`config.mk`:
```
export PLATFORM = asap7
export DESIGN_NAME = serial_subtractor_flat
export DESIGN_NICKNAME = d
export VERILOG_FILES = /design/src/rtl/serial_subtractor_if.sv /design/src/rtl/serial_subtractor.sv /design/src/flat_wrapper.sv
export SDC_FILE = /design/constraint.sdc
export NUM_CORES = 1
export LEC_CHECK = 0
export BUFFER_PORTS_ARGS = -buffer_cell BUFx2_ASAP7_75t_R
export CAP_MARGIN = 5
export CORE_MARGIN = 2.5
export CORE_UTILIZATION = 30
export CORNER = TC
export CTS_CLUSTER_DIAMETER = 30
export DETAILED_ROUTE_END_ITERATION = 10
export HOLD_SLACK_MARGIN = 5.0
export PLACE_DENSITY = 0.48
export SLEW_MARGIN = 20
export SYNTH_ARGS = -nofsm -noshare
export SYNTH_HDL_FRONTEND = slang
export SYNTH_SLANG_ARGS = --single-unit
```
`constraint.sdc`:
```
# times in ps, capacitances in fF
create_clock -name clk -period 249 [get_ports clk]
set_input_delay 12.45 -clock clk [delete_from_list [all_inputs] [get_ports clk]]
set_output_delay 12.45 -clock clk [all_outputs]
set_load 2 [all_outputs]
```
`src/rtl/serial_subtractor_if.sv`:
```
// serial_subtractor_if
//   Start/done handshake and operand/result bus of the bit-serial subtractor.
//   master : requester side (drives start/a/b, observes status and result)
//   slave  : subtractor side
//   start       request, sampled only while the subtractor is idle
//   a, b        minuend / subtrahend, captured on an accepted start
//   busy        high while an operation is in flight
//   done        one-cycle pulse, result fields valid
//   diff        (a - b) mod 2^WIDTH
//   borrow_out  borrow out of the MSB stage (a < b unsigned)
//   zero        diff == 0
interface serial_subtractor_if #(
   parameter int WIDTH = 8
);
   logic             start;
   logic [WIDTH-1:0] a;
   logic [WIDTH-1:0] b;
   logic             busy;
   logic             done;
   logic [WIDTH-1:0] diff;
   logic             borrow_out;
   logic             zero;

   modport master (
      output start, a, b,
      input  busy, done, diff, borrow_out, zero
   );

   modport slave (
      input  start, a, b,
      output busy, done, diff, borrow_out, zero
   );
endinterface

```
`src/rtl/serial_subtractor.sv`:
```
// serial_subtractor
//   Bit-serial unsigned subtractor, LSB first, one bit per clock through a
//   full-subtractor cell with a registered borrow. Result fields are held
//   from one done pulse to the next.
//   clk  rising-edge clock
//   rst  asynchronous active-high reset
//   bus  serial_subtractor_if slave: start/a/b in, busy/done/diff/borrow_out/zero out
//
// state | meaning
// IDLE  | waiting for start, operands captured on accept
// SHIFT | one difference bit per cycle, WIDTH cycles
// DONE  | done pulse, result registers just updated
module serial_subtractor #(
   parameter int WIDTH = 8
) (
   input  logic               clk,
   input  logic               rst,
   serial_subtractor_if.slave bus
);
   localparam int CW = (WIDTH > 2) ? $clog2(WIDTH) : 1;
   localparam logic [CW-1:0] CNT_LAST = CW'(WIDTH - 1);

   localparam logic [1:0] IDLE  = 2'd0;
   localparam logic [1:0] SHIFT = 2'd1;
   localparam logic [1:0] DONE  = 2'd2;

   logic [1:0]       state;
   logic [WIDTH-1:0] a_sh;
   logic [WIDTH-1:0] b_sh;
   logic [WIDTH-1:0] res_sh;
   logic             br;
   logic [CW-1:0]    cnt;

   logic             x;
   logic             y;
   logic             d;
   logic             br_next;
   logic [WIDTH-1:0] res_next;

   always_comb begin
      x        = a_sh[0];
      y        = b_sh[0];
      d        = x ^ y ^ br;
      br_next  = (~x & y) | (~(x ^ y) & br);
      // New bit enters at the MSB; after WIDTH shifts the first (LSB) bit sits at bit 0.
      res_next = {d, res_sh[WIDTH-1:1]};
   end

   always_ff @(posedge clk or posedge rst) begin
      if (rst) begin
         state          <= IDLE;
         a_sh           <= '0;
         b_sh           <= '0;
         res_sh         <= '0;
         br             <= 1'b0;
         cnt            <= '0;
         bus.busy       <= 1'b0;
         bus.done       <= 1'b0;
         bus.diff       <= '0;
         bus.borrow_out <= 1'b0;
         bus.zero       <= 1'b1;
      end else begin
         case (state)
            IDLE: begin
               bus.done <= 1'b0;
               if (bus.start) begin
                  a_sh     <= bus.a;
                  b_sh     <= bus.b;
                  res_sh   <= '0;
                  br       <= 1'b0;
                  cnt      <= '0;
                  bus.busy <= 1'b1;
                  state    <= SHIFT;
               end
            end
            SHIFT: begin
               a_sh   <= a_sh >> 1;
               b_sh   <= b_sh >> 1;
               res_sh <= res_next;
               br     <= br_next;
               if (cnt == CNT_LAST) begin
                  bus.diff       <= res_next;
                  bus.borrow_out <= br_next;
                  bus.zero       <= (res_next == '0);
                  bus.done       <= 1'b1;
                  state          <= DONE;
               end else begin
                  cnt <= cnt + 1'b1;
               end
            end
            DONE: begin
               bus.done <= 1'b0;
               bus.busy <= 1'b0;
               state    <= IDLE;
            end
            default: begin
               bus.done <= 1'b0;
               bus.busy <= 1'b0;
               state    <= IDLE;
            end
         endcase
      end
   end
endmodule

```
`src/flat_wrapper.sv`:
```
// flat-port wrapper written by rule: the top's interface ports become plain ports
module serial_subtractor_flat 
#(
   parameter int WIDTH = 8
)
  (clk, rst, bus_start, bus_a, bus_b, bus_busy, bus_done, bus_diff, bus_borrow_out, bus_zero);
  serial_subtractor_if #(.WIDTH(WIDTH)) bus_i ();
  input  logic clk;
  input  logic rst;
  input wire logic [$bits(bus_i.start)-1:0] bus_start;
  input wire logic [$bits(bus_i.a)-1:0] bus_a;
  input wire logic [$bits(bus_i.b)-1:0] bus_b;
  output wire logic [$bits(bus_i.busy)-1:0] bus_busy;
  output wire logic [$bits(bus_i.done)-1:0] bus_done;
  output wire logic [$bits(bus_i.diff)-1:0] bus_diff;
  output wire logic [$bits(bus_i.borrow_out)-1:0] bus_borrow_out;
  output wire logic [$bits(bus_i.zero)-1:0] bus_zero;
  assign bus_i.start = bus_start;
  assign bus_i.a = bus_a;
  assign bus_i.b = bus_b;
  assign bus_busy = bus_i.busy;
  assign bus_done = bus_i.done;
  assign bus_diff = bus_i.diff;
  assign bus_borrow_out = bus_i.borrow_out;
  assign bus_zero = bus_i.zero;
  serial_subtractor #(.WIDTH(WIDTH)) u_core (.clk(clk), .rst(rst), .bus(bus_i));
endmodule
```
`asap7_excerpts/config.mk`:
```
# From asap7/config.mk (excerpt)
# A value set with ?= is a default, which the design's own settings replace.
export DONT_USE_CELLS          = *x1p*_ASAP7* *xp*_ASAP7*
export DONT_USE_CELLS          += SDF* ICG*
export PLACE_DENSITY ?= 0.60
export MIN_ROUTING_LAYER       ?= M2
export MIN_CLK_ROUTING_LAYER   ?= M4
export MAX_ROUTING_LAYER       ?= M7
```
`asap7_excerpts/tech.lef`:
```
# From asap7/lef/asap7_tech_1x_201209.lef (excerpt)
LAYER M1
  TYPE ROUTING ;
  DIRECTION VERTICAL ;
  PITCH 0.036 ;
  WIDTH 0.018 ;
END M1
LAYER M2
  TYPE ROUTING ;
  DIRECTION HORIZONTAL ;
  WIDTH 0.018 ;
  PITCH 0.045 0.036 ;
END M2
LAYER M3
  TYPE ROUTING ;
  DIRECTION VERTICAL ;
  PITCH 0.036 ;
  WIDTH 0.018 ;
END M3
LAYER M4
  TYPE ROUTING ;
  DIRECTION HORIZONTAL ;
  PITCH 0.048 ;
  WIDTH 0.024 ;
END M4
LAYER M5
  TYPE ROUTING ;
  DIRECTION VERTICAL ;
  PITCH 0.048 ;
  WIDTH 0.024 ;
END M5
LAYER M6
  TYPE ROUTING ;
  DIRECTION HORIZONTAL ;
  PITCH 0.064 ;
  WIDTH 0.032 ;
END M6
LAYER M7
  TYPE ROUTING ;
  DIRECTION VERTICAL ;
  PITCH 0.064 ;
  WIDTH 0.032 ;
  TYPE ROUTING ;
  DIRECTION VERTICAL ;
END M7
# From asap7/lef/asap7sc7p5t_28_R_1x_220121a.lef (excerpt)
SITE asap7sc7p5t
  CLASS CORE ;
  SIZE 0.054 BY 0.270 ;
END asap7sc7p5t
```
`asap7_excerpts/setRC.tcl`:
```
# From asap7/setRC.tcl (excerpt)
# Resistance in kohm and capacitance in fF, per um of wire. Final timing uses extracted values instead.
set_layer_rc -layer M2 -resistance 4.62311E-02 -capacitance 1.84542E-01
set_layer_rc -layer M3 -resistance 3.63251E-02 -capacitance 1.53955E-01
set_layer_rc -layer M4 -resistance 2.03083E-02 -capacitance 1.89434E-01
set_layer_rc -layer M5 -resistance 1.93005E-02 -capacitance 1.71593E-01
set_layer_rc -layer M6 -resistance 1.18619E-02 -capacitance 1.76146E-01
set_layer_rc -layer M7 -resistance 1.25311E-02 -capacitance 1.47030E-01
set_wire_rc -signal -resistance 3.23151E-02 -capacitance 1.73323E-01
set_wire_rc -clock -resistance 5.13971E-02 -capacitance 1.44549E-01
```
`asap7_excerpts/cells.lib`:
```
/* An excerpt, not the whole library; the values are those that the flow read. It holds, for a
   selection of cell families, the type with the most total area after synthesis. It also covers
   part of the worst setup path after synthesis. Some of that path's arcs have their delay table,
   with only the index points near the path's slews and loads. Of an arc's conditions, only those
   that set its delay on the path are kept. Units and nominal conditions, the same in each file, are
   given once. Other cells, attributes and tables are omitted. */
/* asap7/lib/NLDM/asap7sc7p5t_AO_RVT_TT_nldm_211120.lib.gz */
library (asap7sc7p5t_AO_RVT_TT_nldm_211120) {
  delay_model : table_lookup;
  capacitive_load_unit (1,ff);
  leakage_power_unit : "1pW";
  time_unit : "1ps";
  voltage_unit : "1V";
  nom_temperature : 25;
  nom_voltage : 0.7;
  operating_conditions (PVT_0P7V_25C) {
    process : 1;
    temperature : 25;
    voltage : 0.7;
  }
  lu_table_template (delay_template_7x7_x1) {
    variable_1 : input_net_transition;
    variable_2 : total_output_net_capacitance;
  }
  cell (AO21x2_ASAP7_75t_R) {
    area : 0.10206;
    pin (Y) {
      direction : output;
      function : "(A1 * A2) + (B)";
      max_capacitance : 92.16;
      timing () {
        related_pin : "B";
        timing_sense : positive_unate;
        timing_type : combinational;
        when : "(!A1 * A2)";
        cell_rise (delay_template_7x7_x1) {
          index_1 ("5, 10, 20");
          index_2 ("1.44, 2.88");
          values ( \
            "15.6328, 18.9114", \
            "17.4474, 20.7418", \
            "20.6927, 23.9607" \
          );
        }
      }
    }
    pin (A1) {
      direction : input;
      capacitance : 0.556339;
      rise_capacitance : 0.556339;
      fall_capacitance : 0.548766;
    }
    pin (A2) {
      direction : input;
      capacitance : 0.5718;
      rise_capacitance : 0.5718;
      fall_capacitance : 0.571398;
    }
    pin (B) {
      direction : input;
      capacitance : 0.572446;
      rise_capacitance : 0.565206;
      fall_capacitance : 0.572446;
    }
  }
  cell (AOI21x1_ASAP7_75t_R) {
    area : 0.11664;
    leakage_power () {
      value : 126.959;
    }
    pin (Y) {
      direction : output;
      function : "(!A1 * !B) + (!A2 * !B)";
      max_capacitance : 23.04;
    }
    pin (A1) {
      direction : input;
      capacitance : 1.11252;
      rise_capacitance : 1.09883;
      fall_capacitance : 1.11252;
    }
    pin (A2) {
      direction : input;
      capacitance : 0.963289;
      rise_capacitance : 0.963289;
      fall_capacitance : 0.962465;
    }
    pin (B) {
      direction : input;
      capacitance : 1.13437;
      rise_capacitance : 1.13437;
      fall_capacitance : 1.1324;
    }
  }
}
/* asap7/lib/NLDM/asap7sc7p5t_INVBUF_RVT_TT_nldm_220122.lib.gz */
library (asap7sc7p5t_INVBUF_RVT_TT_nldm_211120) {
  lu_table_template (delay_template_7x7_x1) {
    variable_1 : input_net_transition;
    variable_2 : total_output_net_capacitance;
  }
  cell (INVx1_ASAP7_75t_R) {
    area : 0.04374;
    leakage_power () {
      value : 51.1588;
    }
    pin (Y) {
      direction : output;
      function : "!A";
      max_capacitance : 46.08;
    }
    pin (A) {
      direction : input;
      capacitance : 0.619928;
      rise_capacitance : 0.619928;
      fall_capacitance : 0.619647;
    }
  }
  cell (INVx2_ASAP7_75t_R) {
    area : 0.05832;
    pin (Y) {
      direction : output;
      function : "!A";
      max_capacitance : 92.16;
      timing () {
        related_pin : "A";
        timing_sense : negative_unate;
        timing_type : combinational;
        cell_rise (delay_template_7x7_x1) {
          index_1 ("10, 20");
          index_2 ("1.44, 2.88, 5.76");
          values ( \
            "8.27935, 11.1874, 16.9408", \
            "11.0707, 14.8192, 20.7805" \
          );
        }
      }
    }
    pin (A) {
      direction : input;
      capacitance : 1.19281;
      rise_capacitance : 1.19281;
      fall_capacitance : 1.19161;
    }
  }
}
/* asap7/lib/NLDM/asap7sc7p5t_OA_RVT_TT_nldm_211120.lib.gz */
library (asap7sc7p5t_OA_RVT_TT_nldm_211120) {
  cell (OA211x2_ASAP7_75t_R) {
    area : 0.11664;
    leakage_power () {
      value : 158.446;
    }
    pin (Y) {
      direction : output;
      function : "(A1 * B * C) + (A2 * B * C)";
      max_capacitance : 92.16;
    }
    pin (A1) {
      direction : input;
      capacitance : 0.488092;
      rise_capacitance : 0.483123;
      fall_capacitance : 0.488092;
    }
    pin (A2) {
      direction : input;
      capacitance : 0.516908;
      rise_capacitance : 0.516651;
      fall_capacitance : 0.516908;
    }
    pin (B) {
      direction : input;
      capacitance : 0.393812;
      rise_capacitance : 0.393812;
      fall_capacitance : 0.387549;
    }
    pin (C) {
      direction : input;
      capacitance : 0.404454;
      rise_capacitance : 0.404454;
      fall_capacitance : 0.395856;
    }
  }
}
/* asap7/lib/NLDM/asap7sc7p5t_SEQ_RVT_TT_nldm_220123.lib */
library (asap7sc7p5t_SEQ_RVT_TT_nldm_220123) {
  lu_table_template (delay_template_7x7) {
    variable_1 : input_net_transition;
    variable_2 : total_output_net_capacitance;
  }
  cell (DFFASRHQNx1_ASAP7_75t_R) {
    area : 0.37908;
    leakage_power () {
      value : 288.555;
    }
    pin (QN) {
      direction : output;
      function : "IQN";
      max_capacitance : 46.08;
      timing () {
        related_pin : "CLK";
        timing_sense : non_unate;
        timing_type : rising_edge;
        cell_fall (delay_template_7x7) {
          index_1 ("5, 10");
          index_2 ("2.88, 5.76, 11.52");
          values ( \
            "67.2161, 80.6453, 102.26", \
            "68.9454, 82.3745, 103.994" \
          );
        }
      }
    }
    pin (CLK) {
      direction : input;
      capacitance : 0.462899;
      rise_capacitance : 0.462899;
      fall_capacitance : 0.461096;
    }
    pin (D) {
      direction : input;
      capacitance : 0.561679;
      rise_capacitance : 0.561679;
      fall_capacitance : 0.558755;
    }
    pin (RESETN) {
      direction : input;
      capacitance : 0.73979;
      rise_capacitance : 0.73979;
      fall_capacitance : 0.737324;
    }
    pin (SETN) {
      direction : input;
      capacitance : 1.07945;
      rise_capacitance : 1.07724;
      fall_capacitance : 1.07945;
    }
    ff (IQN,IQNN) {
      clear : "!SETN";
      clocked_on : "CLK";
      next_state : "!D";
      preset : "!RESETN";
    }
  }
}
/* asap7/lib/NLDM/asap7sc7p5t_SIMPLE_RVT_TT_nldm_211120.lib.gz */
library (asap7sc7p5t_SIMPLE_RVT_TT_nldm_211120) {
  lu_table_template (delay_template_7x7_x1) {
    variable_1 : input_net_transition;
    variable_2 : total_output_net_capacitance;
  }
  cell (AND3x1_ASAP7_75t_R) {
    area : 0.08748;
    pin (Y) {
      direction : output;
      function : "(A * B * C)";
      max_capacitance : 46.08;
      timing () {
        related_pin : "A";
        timing_sense : positive_unate;
        timing_type : combinational;
        cell_rise (delay_template_7x7_x1) {
          index_1 ("10, 20, 40");
          index_2 ("0.72, 1.44");
          values ( \
            "23.199, 27.0287", \
            "26.0651, 29.7847", \
            "30.938, 34.7693" \
          );
        }
      }
    }
    pin (A) {
      direction : input;
      capacitance : 0.589755;
      rise_capacitance : 0.589102;
      fall_capacitance : 0.589755;
    }
    pin (B) {
      direction : input;
      capacitance : 0.553015;
      rise_capacitance : 0.553015;
      fall_capacitance : 0.541101;
    }
    pin (C) {
      direction : input;
      capacitance : 0.55229;
      rise_capacitance : 0.55229;
      fall_capacitance : 0.539277;
    }
  }
  cell (OR3x1_ASAP7_75t_R) {
    area : 0.08748;
    pin (Y) {
      direction : output;
      function : "(A) + (B) + (C)";
      max_capacitance : 46.08;
      timing () {
        related_pin : "A";
        timing_sense : positive_unate;
        timing_type : combinational;
        cell_fall (delay_template_7x7_x1) {
          index_1 ("40, 80");
          index_2 ("1.44, 2.88");
          values ( \
            "38.7962, 44.7739", \
            "47.0516, 53.1983" \
          );
        }
      }
    }
    pin (A) {
      direction : input;
      capacitance : 0.591509;
      rise_capacitance : 0.591509;
      fall_capacitance : 0.589412;
    }
    pin (B) {
      direction : input;
      capacitance : 0.553062;
      rise_capacitance : 0.541743;
      fall_capacitance : 0.553062;
    }
    pin (C) {
      direction : input;
      capacitance : 0.553348;
      rise_capacitance : 0.540973;
      fall_capacitance : 0.553348;
    }
  }
}
```
# Word-level counts from Yosys, hierarchy flattened
# Index checks and enable logic that the tools add are counted.
[totals]
reg_bits = 42
out_inout_bits = 12
inputBits = 19
[classes]
addsub = 1
muxes = 18
n_reduce_logical = 8
bitwise = 8
eq_ne = 5
[op_table]
columns = ["cell", "count"]
rows = [
  ["$pmux W8 S2", 3],
  ["$mux W8", 3],
  ["$logic_not A8 Y1", 1],
  ["$reduce_and A2 Y1", 4],
  ["$mux W3", 2],
  ["$pmux W3 S2", 1],
  ["$mux W1", 4],
  ["$mux W2", 2],
  ["$ne A2 B2 Y1 const B", 2],
  ["$pmux W1 S2", 2],
  ["$pmux W2 S2", 1],
  ["$add A3 B1 Y3 const B", 1],
  ["$eq A3 B3 Y1 const B", 1],
  ["$not A1 Y1", 3],
  ["$reduce_and A3 Y1", 1],
  ["$and A1 B1 Y1", 2],
  ["$eq A2 B1 Y1 const B", 1],
  ["$logic_not A2 Y1", 1],
  ["$ne A2 B1 Y1 const B", 1],
  ["$reduce_bool A2 Y1", 1],
  ["$xor A1 B1 Y1", 2],
  ["$or A1 B1 Y1", 1],
]

# Depth between registers and ports, before layout
[depth]
word_depth = 5
mapped_depth = 6
ltp_nobuf = 6

# Least setup slack after synthesis
# Ideal clock, no wire load.
[synth_timing]
kind = "register to register"
startpoint = "register u_core.cnt[0]"
endpoint = "register u_core.bus.zero (netlist name)"
setup_ps = 18.8
stages_incl_launch_ff = 7
slack_ps = -2.4
synth_period_minus_slack_ps = 251.4
arrival_time_ps = 232.6
n_path_buf = 1
cell_sequence = "DFFASRHQNx1 OR3x1 OR3x1 INVx2 BUFx6f AND3x1 AO21x2"
[synth_between]
elab_chain_cells = 2
[synth_rtl]
columns = ["item", "line", "source"]
rows = [
  ["start, declared", "serial_subtractor.sv:32", "logic [CW-1:0] cnt;"],
  ["start signal, assigned", "serial_subtractor.sv:88", "cnt <= cnt + 1'b1;"],
  ["$eq A3 B3 Y1", "serial_subtractor.sv:81", "if (cnt == CNT_LAST) begin"],
  ["$reduce_and A2 Y1 (no line)", "--", ""],
]
# Every way passes these cells.
# A chain may end at the register's enable or synchronous reset.

# Worst setup path in the final report
[layout_timing]
startpoint = "register u_core.br"
endpoint = "register u_core.bus.zero (netlist name)"
[layout_between]
elab_chain_cells = 2
[layout_rtl]
columns = ["item", "line", "source"]
rows = [
  ["start, declared", "serial_subtractor.sv:31", "logic br;"],
  ["start signal, assigned", "serial_subtractor.sv:80", "br <= br_next;"],
  ["$xor A1 B1 Y1", "serial_subtractor.sv:43", "d = x ^ y ^ br;"],
  ["via u_core.d", "serial_subtractor.sv:36", "logic d;"],
  ["$logic_not A8 Y1", "serial_subtractor.sv:84", "bus.zero <= (res_next == '0);"],
]
# The timed path passes the listed nets, and every way through them passes these cells.

# Cells and area after synthesis, for the excerpt's cell types
[synth_cell_usage]
columns = ["lib_cell", "count", "area_um2"]
rows = [
  ["DFFASRHQNx1", 41, 15.542],
  ["AOI21x1", 15, 1.750],
  ["INVx1", 35, 1.531],
  ["OA211x2", 13, 1.516],
  ["OR3x1", 16, 1.400],
  ["AND3x1", 2, 0.175],
  ["AO21x2", 1, 0.102],
  ["INVx2", 1, 0.058],
  ["other types (14)", 62, 6.269],
  ["all cells", 186, 28.344],
]

# Cell delays on the worst setup path before layout
# Ideal clock, no wire load.
[synth_launch]
kind = "register to register"
launch_clk_at_ps = 0.0
[synth_arcs]
columns = ["lib_cell", "arc", "edge_in_out", "input_slew_ps", "fanout", "load_cap_fF", "cell_delay_ps", "t_out_ps"]
rows = [
  ["DFFASRHQNx1", "CLK to QN", "rise to fall", 0.0, 6, 4.79, 74.4, 74.4],
  ["OR3x1", "A to Y", "fall to fall", 50.3, 4, 2.65, 46.0, 120.3],
  ["OR3x1", "C to Y", "fall to fall", 25.4, 2, 1.76, 37.1, 157.4],
  ["INVx2", "A to Y", "fall to rise", 19.2, 2, 1.83, 11.8, 169.3],
  ["BUFx6f", "A to Y", "rise to rise", 13.1, 10, 9.49, 22.6, 191.9],
  ["AND3x1", "A to Y", "rise to rise", 18.2, 1, 0.57, 24.7, 216.6],
  ["AO21x2", "B to Y", "rise to rise", 11.6, 1, 0.56, 16.0, 232.6],
]
[synth_path_end]
arrival_time_ps = 232.6
t_required_ps = 230.2
slack_ps = -2.4

==> reports/metrics.cfg <==
[job]
max_cap_viol_count = 0

[clock_network]
cts_root_buf = BUFx2
cts_tree = done
clk_path_buf_depth = 2
h-tree-depth = 2
cts_made_buffers = 5
clock_latency_ps = 54
numClockSinks = 41
clkTransAtPathRegs_ps = 38

[route]
vias = 2078
drt-vias-per-instance = 5.53
wl_per_cell_um = 1.58
drc = 0
wirelength_um = 594
ant_nets = 0
drt-pass1-iter-count = 4
drt_iter0_drc = 60

[placement]
hpwlAfterDp_um = 418
port_buffers = 30
dp_slack_ps = 1.29
gp_congestion = 0.508
placed_cell_area_um2 = 35.1

[pwr]
power.leakage_uw = 0.0242
seq_power_share = 0.356
swShare = 0.388
combPwrFrac = 0.552
ir_worst_vdd_mv = 4.80
power_switching_uw = 433
power.density_nw_per_um2 = 29000
clkPwrFrac = 0.092
p_int_uw = 684

[synth]
syn_area_um2 = 28.3
synth_top_flop_cell = DFFASRHQNx1
ys_seq_area_frac = 0.548
ys_async_sr_fraction = 1.00
yosysWarnings = 1
postSynthCellCount = 186
synthDistinctLibCells = 22
synth_seq_cells = 41
synth.avg_cell_area_um2 = 0.152

[critical_path]
crit_chain = INVx1, FAx1, INVx1, AND4x1, AND3x1, AO21x2
critical_path_arrival_ps = 282
path_class = reg2reg
end_kind = flop
cp.required_ps = 291
crit_buf_inv = 2
worst-path-max-fanout = 3
crit_slowest_cell = DFFASRHQNx1
path_depth = 6
path_common_cell = INVx1
critPathTopFamily = flip-flops
cp-start-kind = flop
critPathMaxStageDelay_ps = 66
reg2reg_depth = 6

[sta]
finalSetupViolCount = 0
slew_headroom = 0.602
fin_ws_ps = 9.32
maxSlewViolCount = 0
hold_viol_final = 0
rsz0062_at_grt = yes
min_period_ps = 240
tns_ps = 0
max_freq_mhz = 4170
fin_crit_sh = 0.963
worstMarginPinSlew_ps = 127
fin_skew_ps = 4.51

[floorplan]
die_h_um = 14.7
initial_core_util = 0.310
coreArea_um2 = 91.3
die-area_um2 = 217
die_w_um = 14.7
ios = 31
rows = 35

[min_path]
hold_path.class = in2reg
hold_depth = 5

[final_layout]
fin_area_um2 = 38.5
layout-drive-gt1-share = 0.399
nets = 325
area_growth_pct = 35.9
diodes = 0

[grt]
grt_pass1_vias = 1974
grt_use_total = 0.0347
grt_pass1_wl_um = 967
grt.overflow.total = 0
grt_max_degree = 21

[outcome]
status = complete, no violations

==> through the flow <==
step,utilization,hold WS (ps),power (uW),instances
after floorplan,-,23.4,871,226
after global placement,0.384,40.1,986,331
after CTS,0.418,5.37,1110,372
after global routing,0.422,5.27,1170,376
after detailed placement,0.384,40.5,989,331
final,0.422,8.35,1120,376
==> cells in the mapped netlist (all sizes together), types with 3 or more instances <==
cell	number	area share
AO21	6	0.019
AO32	3	0.012
AOI21	15	0.062
BUF	11	0.032
DFFASRHQN	41	0.55
INV	36	0.056
NAND2	12	0.037
OA21	13	0.047
OA211	13	0.053
OAI22	8	0.041
OR3	16	0.049
==> per-layer routing <==
| metal | vias to the layer above | routed length (um) | GRT usage |
|---|---|---|---|
| M1 | 813 | - | - |
| M2 | 1166 | 238 | 0.0754 |
| M3 | 72 | 291 | 0.0681 |
| M4 | 27 | 27 | 0.00938 |
| M5 | 0 | 37 | 0.0165 |
| M6 | 0 | 0 | 0 |
| M7 | - | 0 | 0 |
==> final cells by class <==
cell class / count / area (um^2)
fill: 518 / 52.8
sequential: 41 / 15.5
multi-input combinational: 97 / 10.3
timing repair buffer: 83 / 6.58
tap: 70 / 2.04
tie: 41 / 1.79
inverter: 36 / 1.62
clock buffer: 7 / 0.612
clock inverter: 1 / 0.0729
==> layout by cell type (no fill, tap or decap), types with 3 or more instances in the layout <==
cell type / count
INVx1: 34
OA211x2: 13
TIEHIx1: 41
BUFx2: 69
BUFx3: 16
NAND2x1: 12
AO32x1: 3
AO21x1: 5
OA21x2: 13
DFFASRHQNx1: 41
OR3x1: 16
OAI22x1: 8
AOI21x1: 15
BUFx6f: 4
==> worst register-to-register path, delay by kind of cell (launching register included) <==
kind / cells / stage delay, ps
fa+ha+maj: 1 / 51
flops: 1 / 66
buf+inv: 2 / 38
simple gates: 2 / 57
compound gates: 1 / 16
==> power by group through the flow <==
| stage | Combinational, uW | Sequential (uW) | Clock, uW |
|---|---|---|---|
| 6_report | 617 | 398 | 102 |
| 2_1_floorplan | 468 | 404 | 0 |
| 3_5_place_dp | 583 | 406 | 0 |
| 3_3_place_gp | 580 | 406 | 0 |
| 4_1_cts | 600 | 398 | 107 |
| 5_1_grt | 653 | 406 | 112 |
==> state kept, by name (all words and copies together) (netlist names), 2 cells and up <==
| signal | count |
|---|---|
| u_core.b_sh | 8 |
| u_core.state | 2 |
| u_core.res_sh | 7 |
| u_core.a_sh | 8 |
| u_core.bus.diff | 8 |
| u_core.cnt | 3 |
==> kinds of logic (layout without fill, tap and decap cells) <==
group	after synthesis	count (layout)	synth area share
AOI/OAI and AO/OA	60	60	0.243
adders and majority gates	1	1	0.00720
DFF	41	41	0.548
and+or+nand+nor	36	36	0.112
other	1	41	0.00154
buffers and inverters	47	127	0.0880
==> worst paths after layout <==
path / slack, ps / endpoint / from
worst max-delay path: 9 / u_core.bus.zero$_DFFE_PP1P_ / u_core.br$_DFFE_PP0P_
worst min-delay path: 8 / u_core.b_sh[1]$_DFFE_PP0P_ / bus_b[1]
worst max register to register: 9 / u_core.bus.zero$_DFFE_PP1P_ / u_core.br$_DFFE_PP0P_
worst min register to register: 55 / u_core.a_sh[6]$_DFFE_PP0P_ / u_core.a_sh[6]$_DFFE_PP0P_
max in group asynchronous: 150 / u_core.b_sh[5]$_DFFE_PP0P_ / rst
min in group asynchronous: 14 / u_core.bus.diff[0]$_DFFE_PP0P_ / rst
==> repair_timing <==
| item | CTS | global route |
|---|---|---|
| gates resized for setup | 0 | 2 |
| endpoints found under the setup margin | 1 | 4 |
| endpoints found under the hold margin | 31 | 1 |
| setup buffers | 1 | 3 |
| hold buffers | 32 | 1 |
| pin swaps | 1 | 1 |
Note: power is estimated with default switching activity, not from simulation.
